===== src/rtl/vga_pkg.sv =====
// Shared types, default 1080p timing and colour helpers for the raster scan controller.
package vga_pkg;

  typedef struct packed {
    logic [3:0] r;
    logic [3:0] g;
    logic [3:0] b;
  } rgb444_t;

  typedef struct packed {
    logic [15:0] h_active;
    logic [15:0] h_fp;
    logic [15:0] h_sync;
    logic [15:0] h_bp;
    logic [15:0] v_active;
    logic [15:0] v_fp;
    logic [15:0] v_sync;
    logic [15:0] v_bp;
  } timing_t;

  // Per-stage video control bits carried alongside the VRAM read.
  typedef struct packed {
    logic act;
    logic hs;
    logic vs;
    logic vb;
  } stage_t;

  localparam int DEF_H_ACTIVE = 1920;
  localparam int DEF_H_FP     = 88;
  localparam int DEF_H_SYNC   = 44;
  localparam int DEF_H_BP     = 148;
  localparam int DEF_V_ACTIVE = 1080;
  localparam int DEF_V_FP     = 4;
  localparam int DEF_V_SYNC   = 5;
  localparam int DEF_V_BP     = 36;

  localparam timing_t DEF_TIMING = '{
    h_active: 16'(DEF_H_ACTIVE), h_fp: 16'(DEF_H_FP),
    h_sync:   16'(DEF_H_SYNC),   h_bp: 16'(DEF_H_BP),
    v_active: 16'(DEF_V_ACTIVE), v_fp: 16'(DEF_V_FP),
    v_sync:   16'(DEF_V_SYNC),   v_bp: 16'(DEF_V_BP)
  };

  function automatic int h_total(input timing_t t);
    return int'(t.h_active) + int'(t.h_fp) + int'(t.h_sync) + int'(t.h_bp);
  endfunction

  function automatic int v_total(input timing_t t);
    return int'(t.v_active) + int'(t.v_fp) + int'(t.v_sync) + int'(t.v_bp);
  endfunction

  // Replicate a BPP-bit pixel until it fills a 4-bit channel.
  function automatic logic [3:0] grey4(input logic [3:0] p, input int bpp);
    case (bpp)
      1:       return {4{p[0]}};
      2:       return {2{p[1:0]}};
      default: return p;
    endcase
  endfunction

  function automatic rgb444_t grey_rgb(input logic [3:0] p, input int bpp);
    logic [3:0] n;
    n = grey4(p, bpp);
    return '{r: n, g: n, b: n};
  endfunction

endpackage


===== src/rtl/vga_palette.sv =====
// Writable 2^BPP-entry RGB444 palette; resets to a grey ramp, reads combinationally.
module vga_palette
  import vga_pkg::*;
#(
  parameter int BPP = 2
) (
  input  logic           clk_i,
  input  logic           rst_ni,
  input  logic           wen_i,
  input  logic [BPP-1:0] widx_i,
  input  logic [11:0]    wdata_i,
  input  logic [BPP-1:0] ridx_i,
  output rgb444_t        rdata_o
);

  localparam int N = 1 << BPP;

  rgb444_t pal_q [N];

  // Writes ignore the pixel enable so the CPU can update the palette at any time.
  always_ff @(posedge clk_i) begin
    if (!rst_ni) begin
      for (int i = 0; i < N; i++) pal_q[i] <= grey_rgb(4'(i), BPP);
    end else if (wen_i) begin
      pal_q[widx_i] <= wdata_i;
    end
  end

  assign rdata_o = pal_q[ridx_i];

endmodule


===== src/rtl/vga_scan_ctrl.sv =====
// Raster scan controller: programmable timing, scaled VRAM address, latency-aligned RGB444.
// Define VGA_SCAN_PALETTE_EN to map pixels through a writable palette instead of a grey ramp.
module vga_scan_ctrl
  import vga_pkg::*;
#(
  parameter int H_ACTIVE    = DEF_H_ACTIVE,
  parameter int H_FP        = DEF_H_FP,
  parameter int H_SYNC      = DEF_H_SYNC,
  parameter int H_BP        = DEF_H_BP,
  parameter int V_ACTIVE    = DEF_V_ACTIVE,
  parameter int V_FP        = DEF_V_FP,
  parameter int V_SYNC      = DEF_V_SYNC,
  parameter int V_BP        = DEF_V_BP,
  parameter int HS_POL      = 1,
  parameter int VS_POL      = 1,
  parameter int SCALE_SHIFT = 1,
  parameter int BPP         = 2,
  parameter int MEM_LAT     = 1,
  parameter int HA_W        = $clog2(H_ACTIVE >> SCALE_SHIFT),
  parameter int VA_W        = $clog2(V_ACTIVE >> SCALE_SHIFT)
) (
  input  logic                 clk,
  input  logic                 reset,
  input  logic                 pix_en,
  output logic [VA_W+HA_W-1:0] vram_addr,
  input  logic [BPP-1:0]       vram_data,
  input  logic                 pal_wen,
  input  logic [BPP-1:0]       pal_idx,
  input  logic [11:0]          pal_rgb,
  output logic                 hsync,
  output logic                 vsync,
  output logic                 de,
  output logic                 vblank,
  output logic                 frame_start,
  output logic [3:0]           red,
  output logic [3:0]           green,
  output logic [3:0]           blue
);

  localparam timing_t TM = '{
    h_active: 16'(H_ACTIVE), h_fp: 16'(H_FP), h_sync: 16'(H_SYNC), h_bp: 16'(H_BP),
    v_active: 16'(V_ACTIVE), v_fp: 16'(V_FP), v_sync: 16'(V_SYNC), v_bp: 16'(V_BP)
  };

  localparam int H_TOTAL = h_total(TM);
  localparam int V_TOTAL = v_total(TM);
  localparam int HC_W    = $clog2(H_TOTAL);
  localparam int VC_W    = $clog2(V_TOTAL);
  localparam int HXW     = HC_W + 1;
  localparam int VXW     = VC_W + 1;
  localparam int HS_BEG  = H_ACTIVE + H_FP;
  localparam int HS_END  = HS_BEG + H_SYNC;
  localparam int VS_BEG  = V_ACTIVE + V_FP;
  localparam int VS_END  = VS_BEG + V_SYNC;
  localparam int L       = MEM_LAT + 1;

  logic [HC_W-1:0]      hc_q, hc_d;
  logic [VC_W-1:0]      vc_q, vc_d;
  logic [VA_W+HA_W-1:0] addr_q, addr_d;
  stage_t               s0;
  stage_t               pipe_q [1:L];
  rgb444_t              rgb_q, rgb_d;
  rgb444_t              map_rgb;
  logic                 act_nxt;
  logic [HXW-1:0]       hc_x;
  logic [VXW-1:0]       vc_x;

  always_comb begin
    hc_d = hc_q;
    vc_d = vc_q;
    if (pix_en) begin
      if (hc_q == HC_W'(H_TOTAL - 1)) begin
        hc_d = '0;
        vc_d = (vc_q == VC_W'(V_TOTAL - 1)) ? '0 : vc_q + VC_W'(1);
      end else begin
        hc_d = hc_q + HC_W'(1);
      end
    end
  end

  // Widened copies so the sync end bounds never overflow the counter width.
  assign hc_x = {1'b0, hc_q};
  assign vc_x = {1'b0, vc_q};

  always_comb begin
    s0     = '0;
    s0.act = (hc_q < HC_W'(H_ACTIVE)) && (vc_q < VC_W'(V_ACTIVE));
    s0.hs  = (hc_x >= HXW'(HS_BEG)) && (hc_x < HXW'(HS_END));
    s0.vs  = (vc_x >= VXW'(VS_BEG)) && (vc_x < VXW'(VS_END));
    s0.vb  = (vc_q >= VC_W'(V_ACTIVE));
  end

  // Address is computed from the next counter value so it lines up with stage 0;
  // outside the active area it freezes to avoid out-of-range reads.
  always_comb begin
    act_nxt = (hc_d < HC_W'(H_ACTIVE)) && (vc_d < VC_W'(V_ACTIVE));
    addr_d  = addr_q;
    if (act_nxt) addr_d = {VA_W'(vc_d >> SCALE_SHIFT), HA_W'(hc_d >> SCALE_SHIFT)};
  end

`ifdef VGA_SCAN_PALETTE_EN
  vga_palette #(.BPP(BPP)) u_pal (
    .clk_i   (clk),
    .rst_ni  (reset),
    .wen_i   (pal_wen),
    .widx_i  (pal_idx),
    .wdata_i (pal_rgb),
    .ridx_i  (vram_data),
    .rdata_o (map_rgb)
  );
`else
  logic unused_pal;
  assign unused_pal = ^{pal_wen, pal_idx, pal_rgb};
  assign map_rgb    = grey_rgb(4'(vram_data), BPP);
`endif

  // VRAM data for a pixel arrives together with stage L-1; the colour register makes it stage L.
  assign rgb_d = pipe_q[L-1].act ? map_rgb : '0;

  always_ff @(posedge clk) begin
    if (!reset) begin
      hc_q   <= '0;
      vc_q   <= '0;
      addr_q <= '0;
      rgb_q  <= '0;
      for (int i = 1; i <= L; i++) pipe_q[i] <= '0;
    end else if (pix_en) begin
      hc_q      <= hc_d;
      vc_q      <= vc_d;
      addr_q    <= addr_d;
      rgb_q     <= rgb_d;
      pipe_q[1] <= s0;
      for (int i = 2; i <= L; i++) pipe_q[i] <= pipe_q[i-1];
    end
  end

  assign vram_addr   = addr_q;
  assign hsync       = pipe_q[L].hs ^ (HS_POL == 0);
  assign vsync       = pipe_q[L].vs ^ (VS_POL == 0);
  assign de          = pipe_q[L].act;
  assign vblank      = pipe_q[L].vb;
  assign red         = rgb_q.r;
  assign green       = rgb_q.g;
  assign blue        = rgb_q.b;
  // Undelayed on purpose: drives the VRAM double-buffer swap.
  assign frame_start = reset && pix_en && (hc_q == '0) && (vc_q == '0);

endmodule


===== config.mk =====
export PLATFORM = ihp-sg13g2
export DESIGN_NAME = vga_scan_ctrl
export DESIGN_NICKNAME = d
export VERILOG_FILES = /design/src/rtl/vga_pkg.sv /design/src/rtl/vga_palette.sv /design/src/rtl/vga_scan_ctrl.sv
export SDC_FILE = /design/constraint.sdc
export NUM_CORES = 1
export LEC_CHECK = 0
export ABC_AREA = 1
export BUFFER_PORTS_ARGS = -buffer_cell sg13g2_buf_2
export CORE_ASPECT_RATIO = 1.4
export CORE_MARGIN = 20
export CORE_UTILIZATION = 61
export CTS_CLUSTER_DIAMETER = 30
export DETAILED_ROUTE_END_ITERATION = 7
export GPL_ROUTABILITY_DRIVEN = 0
export HOLD_SLACK_MARGIN = 0.05
export PLACE_DENSITY = 0.88
export SKIP_CTS_REPAIR_TIMING = 1
export SYNTH_ARGS = -nofsm -noshare
export SYNTH_HDL_FRONTEND = slang
export SYNTH_SLANG_ARGS = --single-unit
export TNS_END_PERCENT = 100

===== constraint.sdc =====
create_clock -name clk -period 2.54 [get_ports clk]
set_input_delay 0.254 -clock clk [delete_from_list [all_inputs] [get_ports clk]]
set_output_delay 0.254 -clock clk [all_outputs]
set_load 0.02 [all_outputs]

# Yosys cells after proc, flatten, opt, wreduce, memory -nomap -nowiden
# Memories as Yosys holds them, arrays and structs flattened.
# Index checks and enable logic that the tools add are counted.
[totals]
ramBits = 8
out_inout_bits = 37
word_cells = 44
ff_bits = 55
n_memories = 1
input_bits = 20
[mem_list]
columns = ["memory", "depth", "word_bits", "read_ports", "rd_clocked_by_memory_dff", "write_ports", "line", "rtl"]
rows = [
  ["pipe_q", 2, 4, 2, 0, 2, "vga_scan_ctrl.sv:61", "stage_t pipe_q [1:L];"],
]
[classes]
n_bitwise = 2
muxes = 12
reduce_logical = 10
magnitude_cmp = 9
n_addsub = 2
eq_ne = 2
[op_table]
columns = ["op", "n"]
rows = [
  ["$mux W12", 3],
  ["$lt A11 B11 Y1 const B", 3],
  ["$mux W11", 3],
  ["$lt A12 B11 Y1 const B", 2],
  ["$ge A11 B11 Y1 const B", 2],
  ["$add A12 B1 Y12 const B", 1],
  ["$eq A12 B12 Y1 const B", 1],
  ["$ge A12 B11 Y1 const B", 1],
  ["$logic_not A12 Y1", 1],
  ["$lt A12 B12 Y1 const B", 1],
  ["$add A11 B1 Y11 const B", 1],
  ["$eq A11 B11 Y1 const B", 1],
  ["$logic_not A11 Y1", 1],
  ["$mux W4", 2],
  ["$logic_and A1 B1 Y1", 7],
  ["$mux W1", 4],
  ["$or A1 B1 Y1", 2],
  ["$reduce_and A2 Y1", 1],
]

# Logic depth before layout (Yosys ltp)
# Gate-level depths: netlist of run 1.
[depth]
word_depth = 7
mapped_depth = 17

# Least setup slack after synthesis of run 1
# Ideal clock, no wire load.
[synth_timing]
path_kind = "input port to flip-flop"
start = "input pix_en"
end = "register addr_q[0] (netlist: vram_addr[0])"
required_time_ns = 2.419
path_buffers = 2
path_slack_ns = 0.994
path_stages = 15
t_arrival_ns = 1.426
path_cell_list = "buf_4 inv_4 nor2_2 nand3_1 nor2_2 nand2_2 nor2_2 nand3_1 nand3_1 nor2b_2 nand2_2 inv_4 buf_8 nor2_1 nor2_1"
[synth_between]
elab_chain_len = 4
word_cells_on_any_way = 6
classes_between = "order compare: 2; mux: 2; reduce/logical: 2"
[synth_rtl]
columns = ["item", "line", "rtl"]
rows = [
  ["start: declaration", "vga_scan_ctrl.sv:24", "input logic pix_en,"],
  ["$mux W12 / $mux W11 (equally long branches)", "vga_scan_ctrl.sv:71", "if (pix_en) begin"],
  ["$lt A12 B11 Y1 / $lt A11 B11 Y1 (equally long branches)", "vga_scan_ctrl.sv:96", "act_nxt = (hc_d < HC_W'(H_ACTIVE)) && (vc_d < VC_W'(V_ACTIVE));"],
  ["$logic_and A1 B1 Y1", "vga_scan_ctrl.sv:96", ""],
  ["$reduce_and A2 Y1 (no line)", "n/a", ""],
  ["end signal: assignment", "vga_scan_ctrl.sv:130", "addr_q <= addr_d;"],
  ["end: declaration", "vga_scan_ctrl.sv:59", "logic [VA_W+HA_W-1:0] addr_q, addr_d;"],
]
# Parallel ways exist; a longest one is shown, timed or not.
# A chain may end at the register's enable or synchronous reset.

# Final worst setup path of run 1
[layout_timing]
start = "register hc_q[0]"
end = "register addr_q[8] (netlist: vram_addr[8])"
[layout_between]
elab_chain_len = 6
word_cells_on_any_way = 10
classes_between = "add/sub: 1; order compare: 2; eq/ne: 1; mux: 4; reduce/logical: 2"
[layout_rtl]
columns = ["item", "line", "rtl"]
rows = [
  ["start: declaration", "vga_scan_ctrl.sv:57", "logic [HC_W-1:0] hc_q, hc_d;"],
  ["start signal: assignment", "vga_scan_ctrl.sv:122", "hc_q <= '0;"],
  ["start signal: assignment", "vga_scan_ctrl.sv:128", "hc_q <= hc_d;"],
  ["$add A12 B1 Y12 / $eq A12 B12 Y1 (equally long branches)", "vga_scan_ctrl.sv:76, vga_scan_ctrl.sv:72", ""],
  ["$mux W12 / $mux W11 (equally long branches)", "vga_scan_ctrl.sv:72", "if (hc_q == HC_W'(H_TOTAL - 1)) begin"],
  ["$mux W12 / $mux W11 (equally long branches)", "vga_scan_ctrl.sv:71", ""],
  ["$lt A12 B11 Y1 / $lt A11 B11 Y1 (equally long branches)", "vga_scan_ctrl.sv:96", ""],
  ["$logic_and A1 B1 Y1", "vga_scan_ctrl.sv:96", ""],
  ["$reduce_and A2 Y1 (no line)", "n/a", ""],
]
# Parallel ways exist; a longest one is shown, timed or not.

==> results of run 1 <==
power groups by stage:
stage / logic, W / clock network (W) / registers (W)
after floorplan: 0.0000542 / 0 / 0.00118
after detailed placement: 0.0000908 / 0 / 0.00117
after global routing: 0.000104 / 0.000345 / 0.00115
final: 0.0000922 / 0.000306 / 0.00116
after global placement: 0.0000888 / 0 / 0.00117
after CTS: 0.0000919 / 0.000316 / 0.00115
worst max path at each step:
| stage | start | cells past startpoint | endpoint | slack, ps |
|---|---|---|---|---|
| after floorplan | pix_en | 15 | vram_addr[0]$_SDFFE_PN0P_ | 990 |
| after global placement | pix_en | 15 | vram_addr[4]$_SDFFE_PN0P_ | 500 |
| after detailed placement | pix_en | 15 | vram_addr[4]$_SDFFE_PN0P_ | 440 |
| after CTS | hc_q[0]$_SDFFE_PN0P_ | 15 | vram_addr[8]$_SDFFE_PN0P_ | 450 |
| after global routing | hc_q[0]$_SDFFE_PN0P_ | 15 | vram_addr[8]$_SDFFE_PN0P_ | 120 |
| final | hc_q[0]$_SDFFE_PN0P_ | 15 | vram_addr[8]$_SDFFE_PN0P_ | 470 |
tightest hold or removal path, stage by stage:
cell	delay (ps)
buf_2	60
inv_1	30
o21ai_1	50
cells by family after synthesis:
| family | Yosys count |
|---|---|
| xor gates and xnor gates | 7 |
| AOI/OAI and AO/OA | 28 |
| other | 1 |
| DFF | 53 |
| and+or+nand+nor | 226 |
| buffers and inverters | 67 |
final cells by class:
| cell class | instances | area, sq um | area share [%] |
|---|---|---|---|
| Sequential cell | 53 | 2600 | 42.7 |
| Tie cell | 53 | 385 | 6.33 |
| Inverter | 45 | 256 | 4.21 |
| Clock inverter | 3 | 16.3 | 0.269 |
| Clock buffer | 9 | 131 | 2.15 |
| Multi-Input combinational cell | 261 | 2210 | 36.4 |
| Timing Repair Buffer | 56 | 481 | 7.91 |
stage by stage:
stage / power, W / instances / utilization (%) / hold WS (ps) / setup slack, ps
2_1_floorplan: 0.00123 / 434 / - / 268 / 994
3_3_place_gp: 0.00126 / 468 / 71.6 / 277 / 503
3_5_place_dp: 0.00126 / 468 / 71.6 / 282 / 441
4_1_cts: 0.00156 / 480 / 73.4 / 181 / 446
5_1_grt: 0.00160 / 480 / 73.4 / 185 / 125
6_report: 0.00155 / 480 / 73.4 / 193 / 469
cells in the final DEF (no fill, tap or decap), drive strengths merged, types with 10 or more instances in the layout:
cell / Yosys / routed
nor3: 15 / 15
a21oi: 10 / 10
dfrbpq: 53 / 53
nor2: 80 / 80
o21ai: 15 / 15
nand3: 38 / 38
tiehi: 1 / 53
nand2: 69 / 69
inv: 45 / 48
buf: 22 / 65
metal layers:
| metal | wire [um] | global-route usage, % |
|---|---|---|
| Metal2 | 4880 | 21.1 |
| Metal3 | 3540 | 9.89 |
| Metal4 | 489 | 0.191 |
| Metal5 | 0 | 0 |
state kept, by name (all words and copies together) (netlist names):
signal	count
hc_q	12
vc_q	11
red	2
pipe_q	8
vram_addr	20
==> flow_summary.toml, run 1 <==
[power_and_ir_drop]
swShare_pct = 15.5
peakVddDrop_mv = 3.06
p_seq_share_pct = 74.3
p_sw_w = 0.000241
leakage_nw = 159
p_int_w = 0.00131
power.share.combinational_pct = 5.9
p_clk_share_pct = 19.7
p_per_area_mw_per_mm2 = 256

[hold_path]
holdCritPathClass = "primary input to flop"
whs_endpoint = "red[1]$_SDFFE_PN0P_"
whs_path_depth = 3
hold_start = "vram_data[1]"

[yosys]
synthTopCellsByArea = "dfrbpq_1, nor2_1, nand2_1"
synth_comb_area_leader = "simple AND/OR/NAND/NOR gates"
synthTopCellsByCount = "nor2_1, nand2_1, dfrbpq_1"
synthDistinctLibCells = 29
synthXorXnorAreaFrac_pct = 1.92
synth_seq_cells = 53
yosysTopAreaCellShare_pct = 49.1
yosysWarnings = 1
synthFlopType = "dfrbpq_1"
syn_area_per_cell_sq_um = 13.8
syn_inst = 382
yosysMostFrequentCell = "nor2_1"
synth_compound_area_share_pct = 4.98
yosys.area_share.simple_pct = 34.9
yosys.area.top_type = "dfrbpq_1"
synthMuxAreaShare_pct = 0
yosysSeqAreaShare_pct = 49.1
syn_area_sq_mm = 0.00529

[critical_path]
critical_path_class = "flop to flop"
cp_max_fo = 8
rr_endpoint = "vram_addr[8]$_SDFFE_PN0P_"
cp_cell_sequence = "nand2_1 -> nor2b_1 -> nand2_1 -> nor3_2 -> nand3_1 -> nor3_1 -> nor2b_1 -> nor2_2 -> nand3_1 -> nand2_1 -> nand2_2 -> inv_4 -> buf_1 -> nor2_1 -> nor2_1"
reg2reg_from = "hc_q[0]$_SDFFE_PN0P_"
rr_worst_depth = 15
critPathBufInv = 2
crit_path_max_incr_delay_ps = 230
end_kind = "flop"
startpoint_type = "flop"
cpMaxStageDelayCell = "dfrbpq_1"
reg2reg_slack_ps = 470
critPathArrivalTime_ps = 2180
crit_top_cell = "nand2_1"
critical-path-top-delay-family = "simple AND/OR/NAND/NOR gates"
critical_path_required_ps = 2650

[detailed_routing]
wl_per_cell_um = 18.6
drtPass1Iterations = 4
antenna_left = 0
finalWirelength_um = 8910
drc = 0
dr.first_iter.drc_count = 159
avgViaCountPerCell = 5.25
via_count = 2518

[die]
start_util_pct = 63.8
nWellTaps = 0
rows = 28
die_w_um = 119
io-pin-count = 57
die_h_um = 150
coreArea_sq_mm = 0.00828
die-area_sq_mm = 0.0178

[global_route]
track_usage_pct = 7.39
antenna_found_initial = 0
grt_pass1_vias = 2395
grt_pass1_wl_um = 14500
grt_max_degree = 9
grt.overflow.total = 0

[clock_tree]
clockRootBuffer = "buf_4"
clk_pin_slew_worst_paths_ps = 50
clk_latency_ps = 230
cts_sinks = 53
htreeDepth = 3
cts-buffers-inserted = 9
ctsLongestPathBuffers = 2
cts_tree = "done"

[sta]
fin_tns_setup_ps = 0
drv_fanout = 0
slew_viol_final = 0
worst_pin_slew_ps = 310
final_hold_viol_count = 0
rsz0062_at_grt = "false"
skew_ps = 6.59
finalSetupViolations = 0
min_period_ps = 2070
fmax_mhz = 483
period_share_pct = 81.5
slew_headroom_pct = 87.6

[place]
dpl.hpwl_um = 7160
io_buffers = 41
place_area_sq_mm = 0.00593

[finish]
final_nets = 499
syn2layout_area_growth_pct = 15.0
design_area_sq_mm = 0.00608
fill_cells = 422
diodes = 0
final_layout_size_suffix_gt1_share_pct = 12.7

[status]
status = "completed"

[run]
maxCapViolCount = 0
Note: power is estimated with default switching activity, not from simulation.
==> run 2: changes to the inputs <==
CORE_UTILIZATION = 51   (was 61)
PLACE_DENSITY = 0.78   (was 0.88)
clock period = 1.69 ns   (was 2.54 ns; I/O delays follow)
==> flow_summary.toml, run 2 (synthesis results as in run 1) <==
[critical_path]
cp_cell_sequence = "nand2_2 -> nor2b_2 -> nand2_1 -> nor3_2 -> nand4_1 -> buf_1 -> nor3_2 -> nor2_2 -> nand3_1 -> nand2_2 -> buf_8 -> buf_8 -> nand3_1 -> nand2_1 -> nor2_2"
cp_max_fo = 7
end_kind = "flop"
critical_path_required_ps = 1800
crit_path_max_incr_delay_ps = 220
cpMaxStageDelayCell = "nand4_1"
startpoint_type = "flop"
critPathArrivalTime_ps = 1880
critical_path_class = "flop to flop"

[clock_tree]
clk_pin_slew_worst_paths_ps = 50
cts_tree = "done"
htreeDepth = 3
ctsLongestPathBuffers = 2
cts_sinks = 53
clockRootBuffer = "buf_4"
cts-buffers-inserted = 9
clk_latency_ps = 230

[hold_path]
holdCritPathClass = "primary input to flop"

[sta]
rsz0062_at_grt = "true"
slew_viol_final = 0
drv_fanout = 0
period_share_pct = 104
fmax_mhz = 566
worst_slack_ps = -75.9
min_period_ps = 1770
worst_hold_slack_ps = 115
worst_pin_slew_ps = 323
slew_headroom_pct = 87.1
finalSetupViolations = 19
fin_tns_setup_ps = -810
final_hold_viol_count = 0
skew_ps = 5.57

[power_and_ir_drop]
peakVddDrop_mv = 3.70
p_per_area_mw_per_mm2 = 349
leakage_nw = 233

[finish]
seqCellArea_sq_mm = 0.00261
final_common_cell = "buf_1"
syn2layout_area_growth_pct = 28.7
largest_reg_flops = 20
diodes = 0
multi_input_area_sq_mm = 0.00236
final_layout_size_suffix_gt1_share_pct = 22.2
mostFrequentLayoutCells = "buf_1, nor2_1, nand2_1, tiehi, inv_1"
final_nets = 555
fill_cells = 512

[die]
die_h_um = 160
nWellTaps = 0
die_w_um = 126
io-pin-count = 57
start_util_pct = 52.8
coreArea_sq_mm = 0.0100
die-area_sq_mm = 0.0202
rows = 31

[global_route]
grt_pass1_wl_um = 15300
grt_pass1_vias = 2602
grt.overflow.total = 0
antenna_found_initial = 0
grt_max_degree = 9
track_usage_pct = 6.63

[run]
maxCapViolCount = 0

[status]
violations = "negative setup slack"
status = "finished, violations left"

[detailed_routing]
antenna_left = 0
wl_per_cell_um = 18.5
dr.first_iter.drc_count = 117
finalWirelength_um = 9930
via_count = 2738
drc = 0
avgViaCountPerCell = 5.11
drtPass1Iterations = 4

[place]
dpl.hpwl_um = 7610
io_buffers = 41
-- run 2: worst paths after layout --
kind	from	to	slack, ps	cells past startpoint
hold / removal	vram_data[0]	red[2]$_SDFFE_PN0P_	110	3
setup / recovery	hc_q[0]$_SDFFE_PN0P_	vram_addr[1]$_SDFFE_PN0P_	-80	15
setup reg to reg	hc_q[0]$_SDFFE_PN0P_	vram_addr[1]$_SDFFE_PN0P_	-80	15
hold reg to reg	pipe_q[2][1]$_SDFFCE_PN0P_	pipe_q[2][1]$_SDFFCE_PN0P_	290	2
-- run 2: layer usage --
metal	share of wire [%]	up-vias	GRT usage, %	wire length (um)
Metal4	4.9	2	0.276	487
Metal1	-	1502	-	-
Metal2	56	1165	18.0	5530
Metal5	0.18	-	0	18
Metal3	39	69	9.28	3890
-- run 2: cell type report --
type | instances | area share (%)
Tie cell | 53 | 5.65
Inverter | 45 | 3.84
Clock inverter | 3 | 0.240
Sequential cell | 53 | 38.4
Timing Repair Buffer | 112 | 15.3
Clock buffer | 9 | 1.92
Multi-Input combinational cell | 261 | 34.7
-- run 2: per-stage QoR --
stage          power (W)  setup WS [ps]  cell area [sq um]  utilization [%]  cells
4_1_cts          0.00237           -147               6440             64.3    518
2_1_floorplan    0.00185            184               5660                -    434
6_report         0.00238          -75.9               6800             68.0    536
5_1_grt          0.00245           -262               6800             68.0    536
3_5_place_dp     0.00191           -124               6290             62.9    506
3_3_place_gp     0.00190          -46.3               6290             62.9    506
-- run 2: report_power, final --
part	switching, W	internal, W	total, W
clock network	0.000273	0.000202	0.000475
registers	0.0000101	0.00173	0.00174
logic	0.000102	0.0000633	0.000166
-- run 2: worst max-delay path: cells and delay by family (launching register included) --
| kind | cells | cell delay, ps |
|---|---|---|
| buffers and inverters | 3 | 300 |
| and+or+nand+nor | 12 | 1150 |
| DFF | 1 | 200 |
==> run 3: changes to the inputs <==
ABC_AREA = default   (was 1)
BUFFER_PORTS_ARGS = -buffer_cell sg13g2_buf_4   (was -buffer_cell sg13g2_buf_2)
CORE_UTILIZATION = 50   (was 51)
PLACE_DENSITY = 0.77   (was 0.78)
==> flow_summary.toml, run 3 <==
[finish]
syn2layout_area_growth_pct = 22.9
largest_reg_flops = 20
final_util_pct = 64.4
diodes = 0
final_nets = 415
final_layout_size_suffix_gt1_share_pct = 15.2
mostFrequentLayoutCells = "dfrbpq_1, tiehi, buf_4, and2_1, buf_1"

[sta]
period_share_pct = 96.3
drv_fanout = 0
fin_tns_setup_ps = 0
min_period_ps = 1630
worst_hold_slack_ps = 121
slew_viol_final = 0
final_hold_viol_count = 0
fmax_mhz = 615
slew_headroom_pct = 91.2
worst_pin_slew_ps = 219
rsz0062_at_grt = "false"
skew_ps = 10.3
finalSetupViolations = 0

[detailed_routing]
finalWirelength_um = 8570
dr.first_iter.drc_count = 139
avgViaCountPerCell = 5.49
drtPass1Iterations = 4
wl_per_cell_um = 21.6
drc = 0
via_count = 2174
antenna_left = 0

[critical_path]
startpoint_type = "flop"
rr_endpoint = "vram_addr[4]$_SDFFE_PN0P_"
critical_path_class = "flop to flop"
rr_worst_depth = 8
critPathArrivalTime_ps = 1740
reg2reg_slack_ps = 60
cp_max_fo = 6
reg2reg_from = "hc_q[4]$_SDFFE_PN0P_"
critical_path_required_ps = 1810
end_kind = "flop"

[yosys]
yosysTopAreaCellShare_pct = 51.8
synthTopCellsByCount = "dfrbpq_1, and2_1, nor2_1"
syn_area_per_cell_sq_um = 17.7
yosysWarnings = 1
yosys.area.top_type = "dfrbpq_1"
yosysMostFrequentCell = "dfrbpq_1"
syn_area_sq_mm = 0.00502
synthTopCellsByArea = "dfrbpq_1, mux2_1, and2_1"
synthFlopType = "dfrbpq_1"
yosysSeqAreaShare_pct = 51.8
syn_inst = 284
synthDistinctLibCells = 30
synth_seq_cells = 53

[clock_tree]
clk_pin_slew_worst_paths_ps = 60
cts_tree = "done"
clockRootBuffer = "buf_4"
cts_sinks = 53
htreeDepth = 3
clk_latency_ps = 240
ctsLongestPathBuffers = 2
cts-buffers-inserted = 9

[global_route]
grt_pass1_vias = 2156
grt_max_degree = 9
grt.overflow.total = 0
antenna_found_initial = 0
track_usage_pct = 6.03
grt_pass1_wl_um = 13700

[die]
start_util_pct = 52.3
io-pin-count = 57
die-area_sq_mm = 0.0198
nWellTaps = 0
die_w_um = 125
coreArea_sq_mm = 0.00958
rows = 30
die_h_um = 159

[power_and_ir_drop]
p_int_w = 0.00195
p_seq_share_pct = 75.2
swShare_pct = 14.3
peakVddDrop_mv = 2.78
p_per_area_mw_per_mm2 = 369
p_clk_share_pct = 20.2
p_sw_w = 0.000325
report.power.total_w = 0.00227
power.share.combinational_pct = 4.6
leakage_nw = 242

[place]
io_buffers = 41
dpl.hpwl_um = 6920

[hold_path]
holdCritPathClass = "primary input to flop"
whs_path_depth = 2
whs_endpoint = "vc_q[5]$_SDFFE_PN0P_"
hold_start = "reset"

[status]
status = "completed"

[run]
maxCapViolCount = 0
==> run 3: cell count changes in the layout (fill, tap and decap cells not counted), sizes merged, moves of 11 or more <==
cell / previous run / this run
and2: 0 / 29
nor3: 15 / 4
inv: 48 / 9
buf: 121 / 81
nand2: 69 / 26
nand3: 38 / 12
xor2: 0 / 12
mux2: 0 / 21
nor2: 80 / 26
==> run 3: metrics by stage <==
step	std cells	setup slack, ps	cell area [sq um]
final	396	63.1	6170
after global routing	396	5.58	6170
after CTS	394	35.7	6150
after detailed placement	382	65.9	6000
after global placement	382	80.1	6000
after floorplan	336	192	5390
==> run 3: kinds of logic (layout without fill, tap and decap cells) <==
family / Yosys count / count (layout) / share of synthesized area [%]
simple gates: 130 / 130 / 24.2
flops: 53 / 53 / 51.8
compound gates: 31 / 31 / 5.90
buf+inv: 30 / 90 / 5.14
mux: 21 / 21 / 7.60
xor+xnor: 18 / 18 / 5.21
other cells: 1 / 53 / 0.145
==> run 3: cell type report <==
class	count	area [sq um]
tie cells	53	385
clock buffers	9	131
inverters	6	32.7
flip-flops and latches	53	2600
multi-input cells	200	2150
fillers	515	3410
repair buffers	72	851
clock inverters	3	16.3
==> run 3: power groups by stage <==
stage | registers, W | clock network (W) | logic [W]
after global placement | 0.00173 | 0 | 0.000103
after global routing | 0.00171 | 0.000522 | 0.000116
final | 0.00171 | 0.000458 | 0.000105
after CTS | 0.00171 | 0.000480 | 0.000104
after detailed placement | 0.00173 | 0 | 0.000104
after floorplan | 0.00174 | 0 | 0.0000678
==> run 3: how the worst max path moves through the flow <==
| stage | slack [ps] | depth (start not counted) | end | startpoint |
|---|---|---|---|---|
| 3_5_place_dp | 70 | 8 | vram_addr[4]$_SDFFE_PN0P_ | hc_q[4]$_SDFFE_PN0P_ |
| 6_report | 60 | 8 | vram_addr[4]$_SDFFE_PN0P_ | hc_q[4]$_SDFFE_PN0P_ |
| 5_1_grt | 6 | 8 | vram_addr[4]$_SDFFE_PN0P_ | hc_q[1]$_SDFFE_PN0P_ |
| 2_1_floorplan | 190 | 8 | vram_addr[10]$_SDFFE_PN0P_ | hc_q[5]$_SDFFE_PN0P_ |
| 3_3_place_gp | 80 | 8 | vram_addr[3]$_SDFFE_PN0P_ | hc_q[4]$_SDFFE_PN0P_ |
| 4_1_cts | 40 | 8 | vram_addr[4]$_SDFFE_PN0P_ | hc_q[4]$_SDFFE_PN0P_ |
==> run 3: metal layers <==
metal   wire length (um)  global-route usage (%)  vias to the layer above
Metal1                 -                       -                     1173
Metal2              4980                    16.8                      959
Metal3              3380                    8.37                       42
Metal4               207                       0                        0
Metal5                 0                       0                        -
==> run 3: critical path, stage by stage, from the launching register on <==
cell      delay [ps]
dfrbpq_1         230
and4_1           190
and4_1           220
nand3_1          130
mux2_1           170
nand3_1          100
a21o_2           200
buf_4            120
mux2_1           140
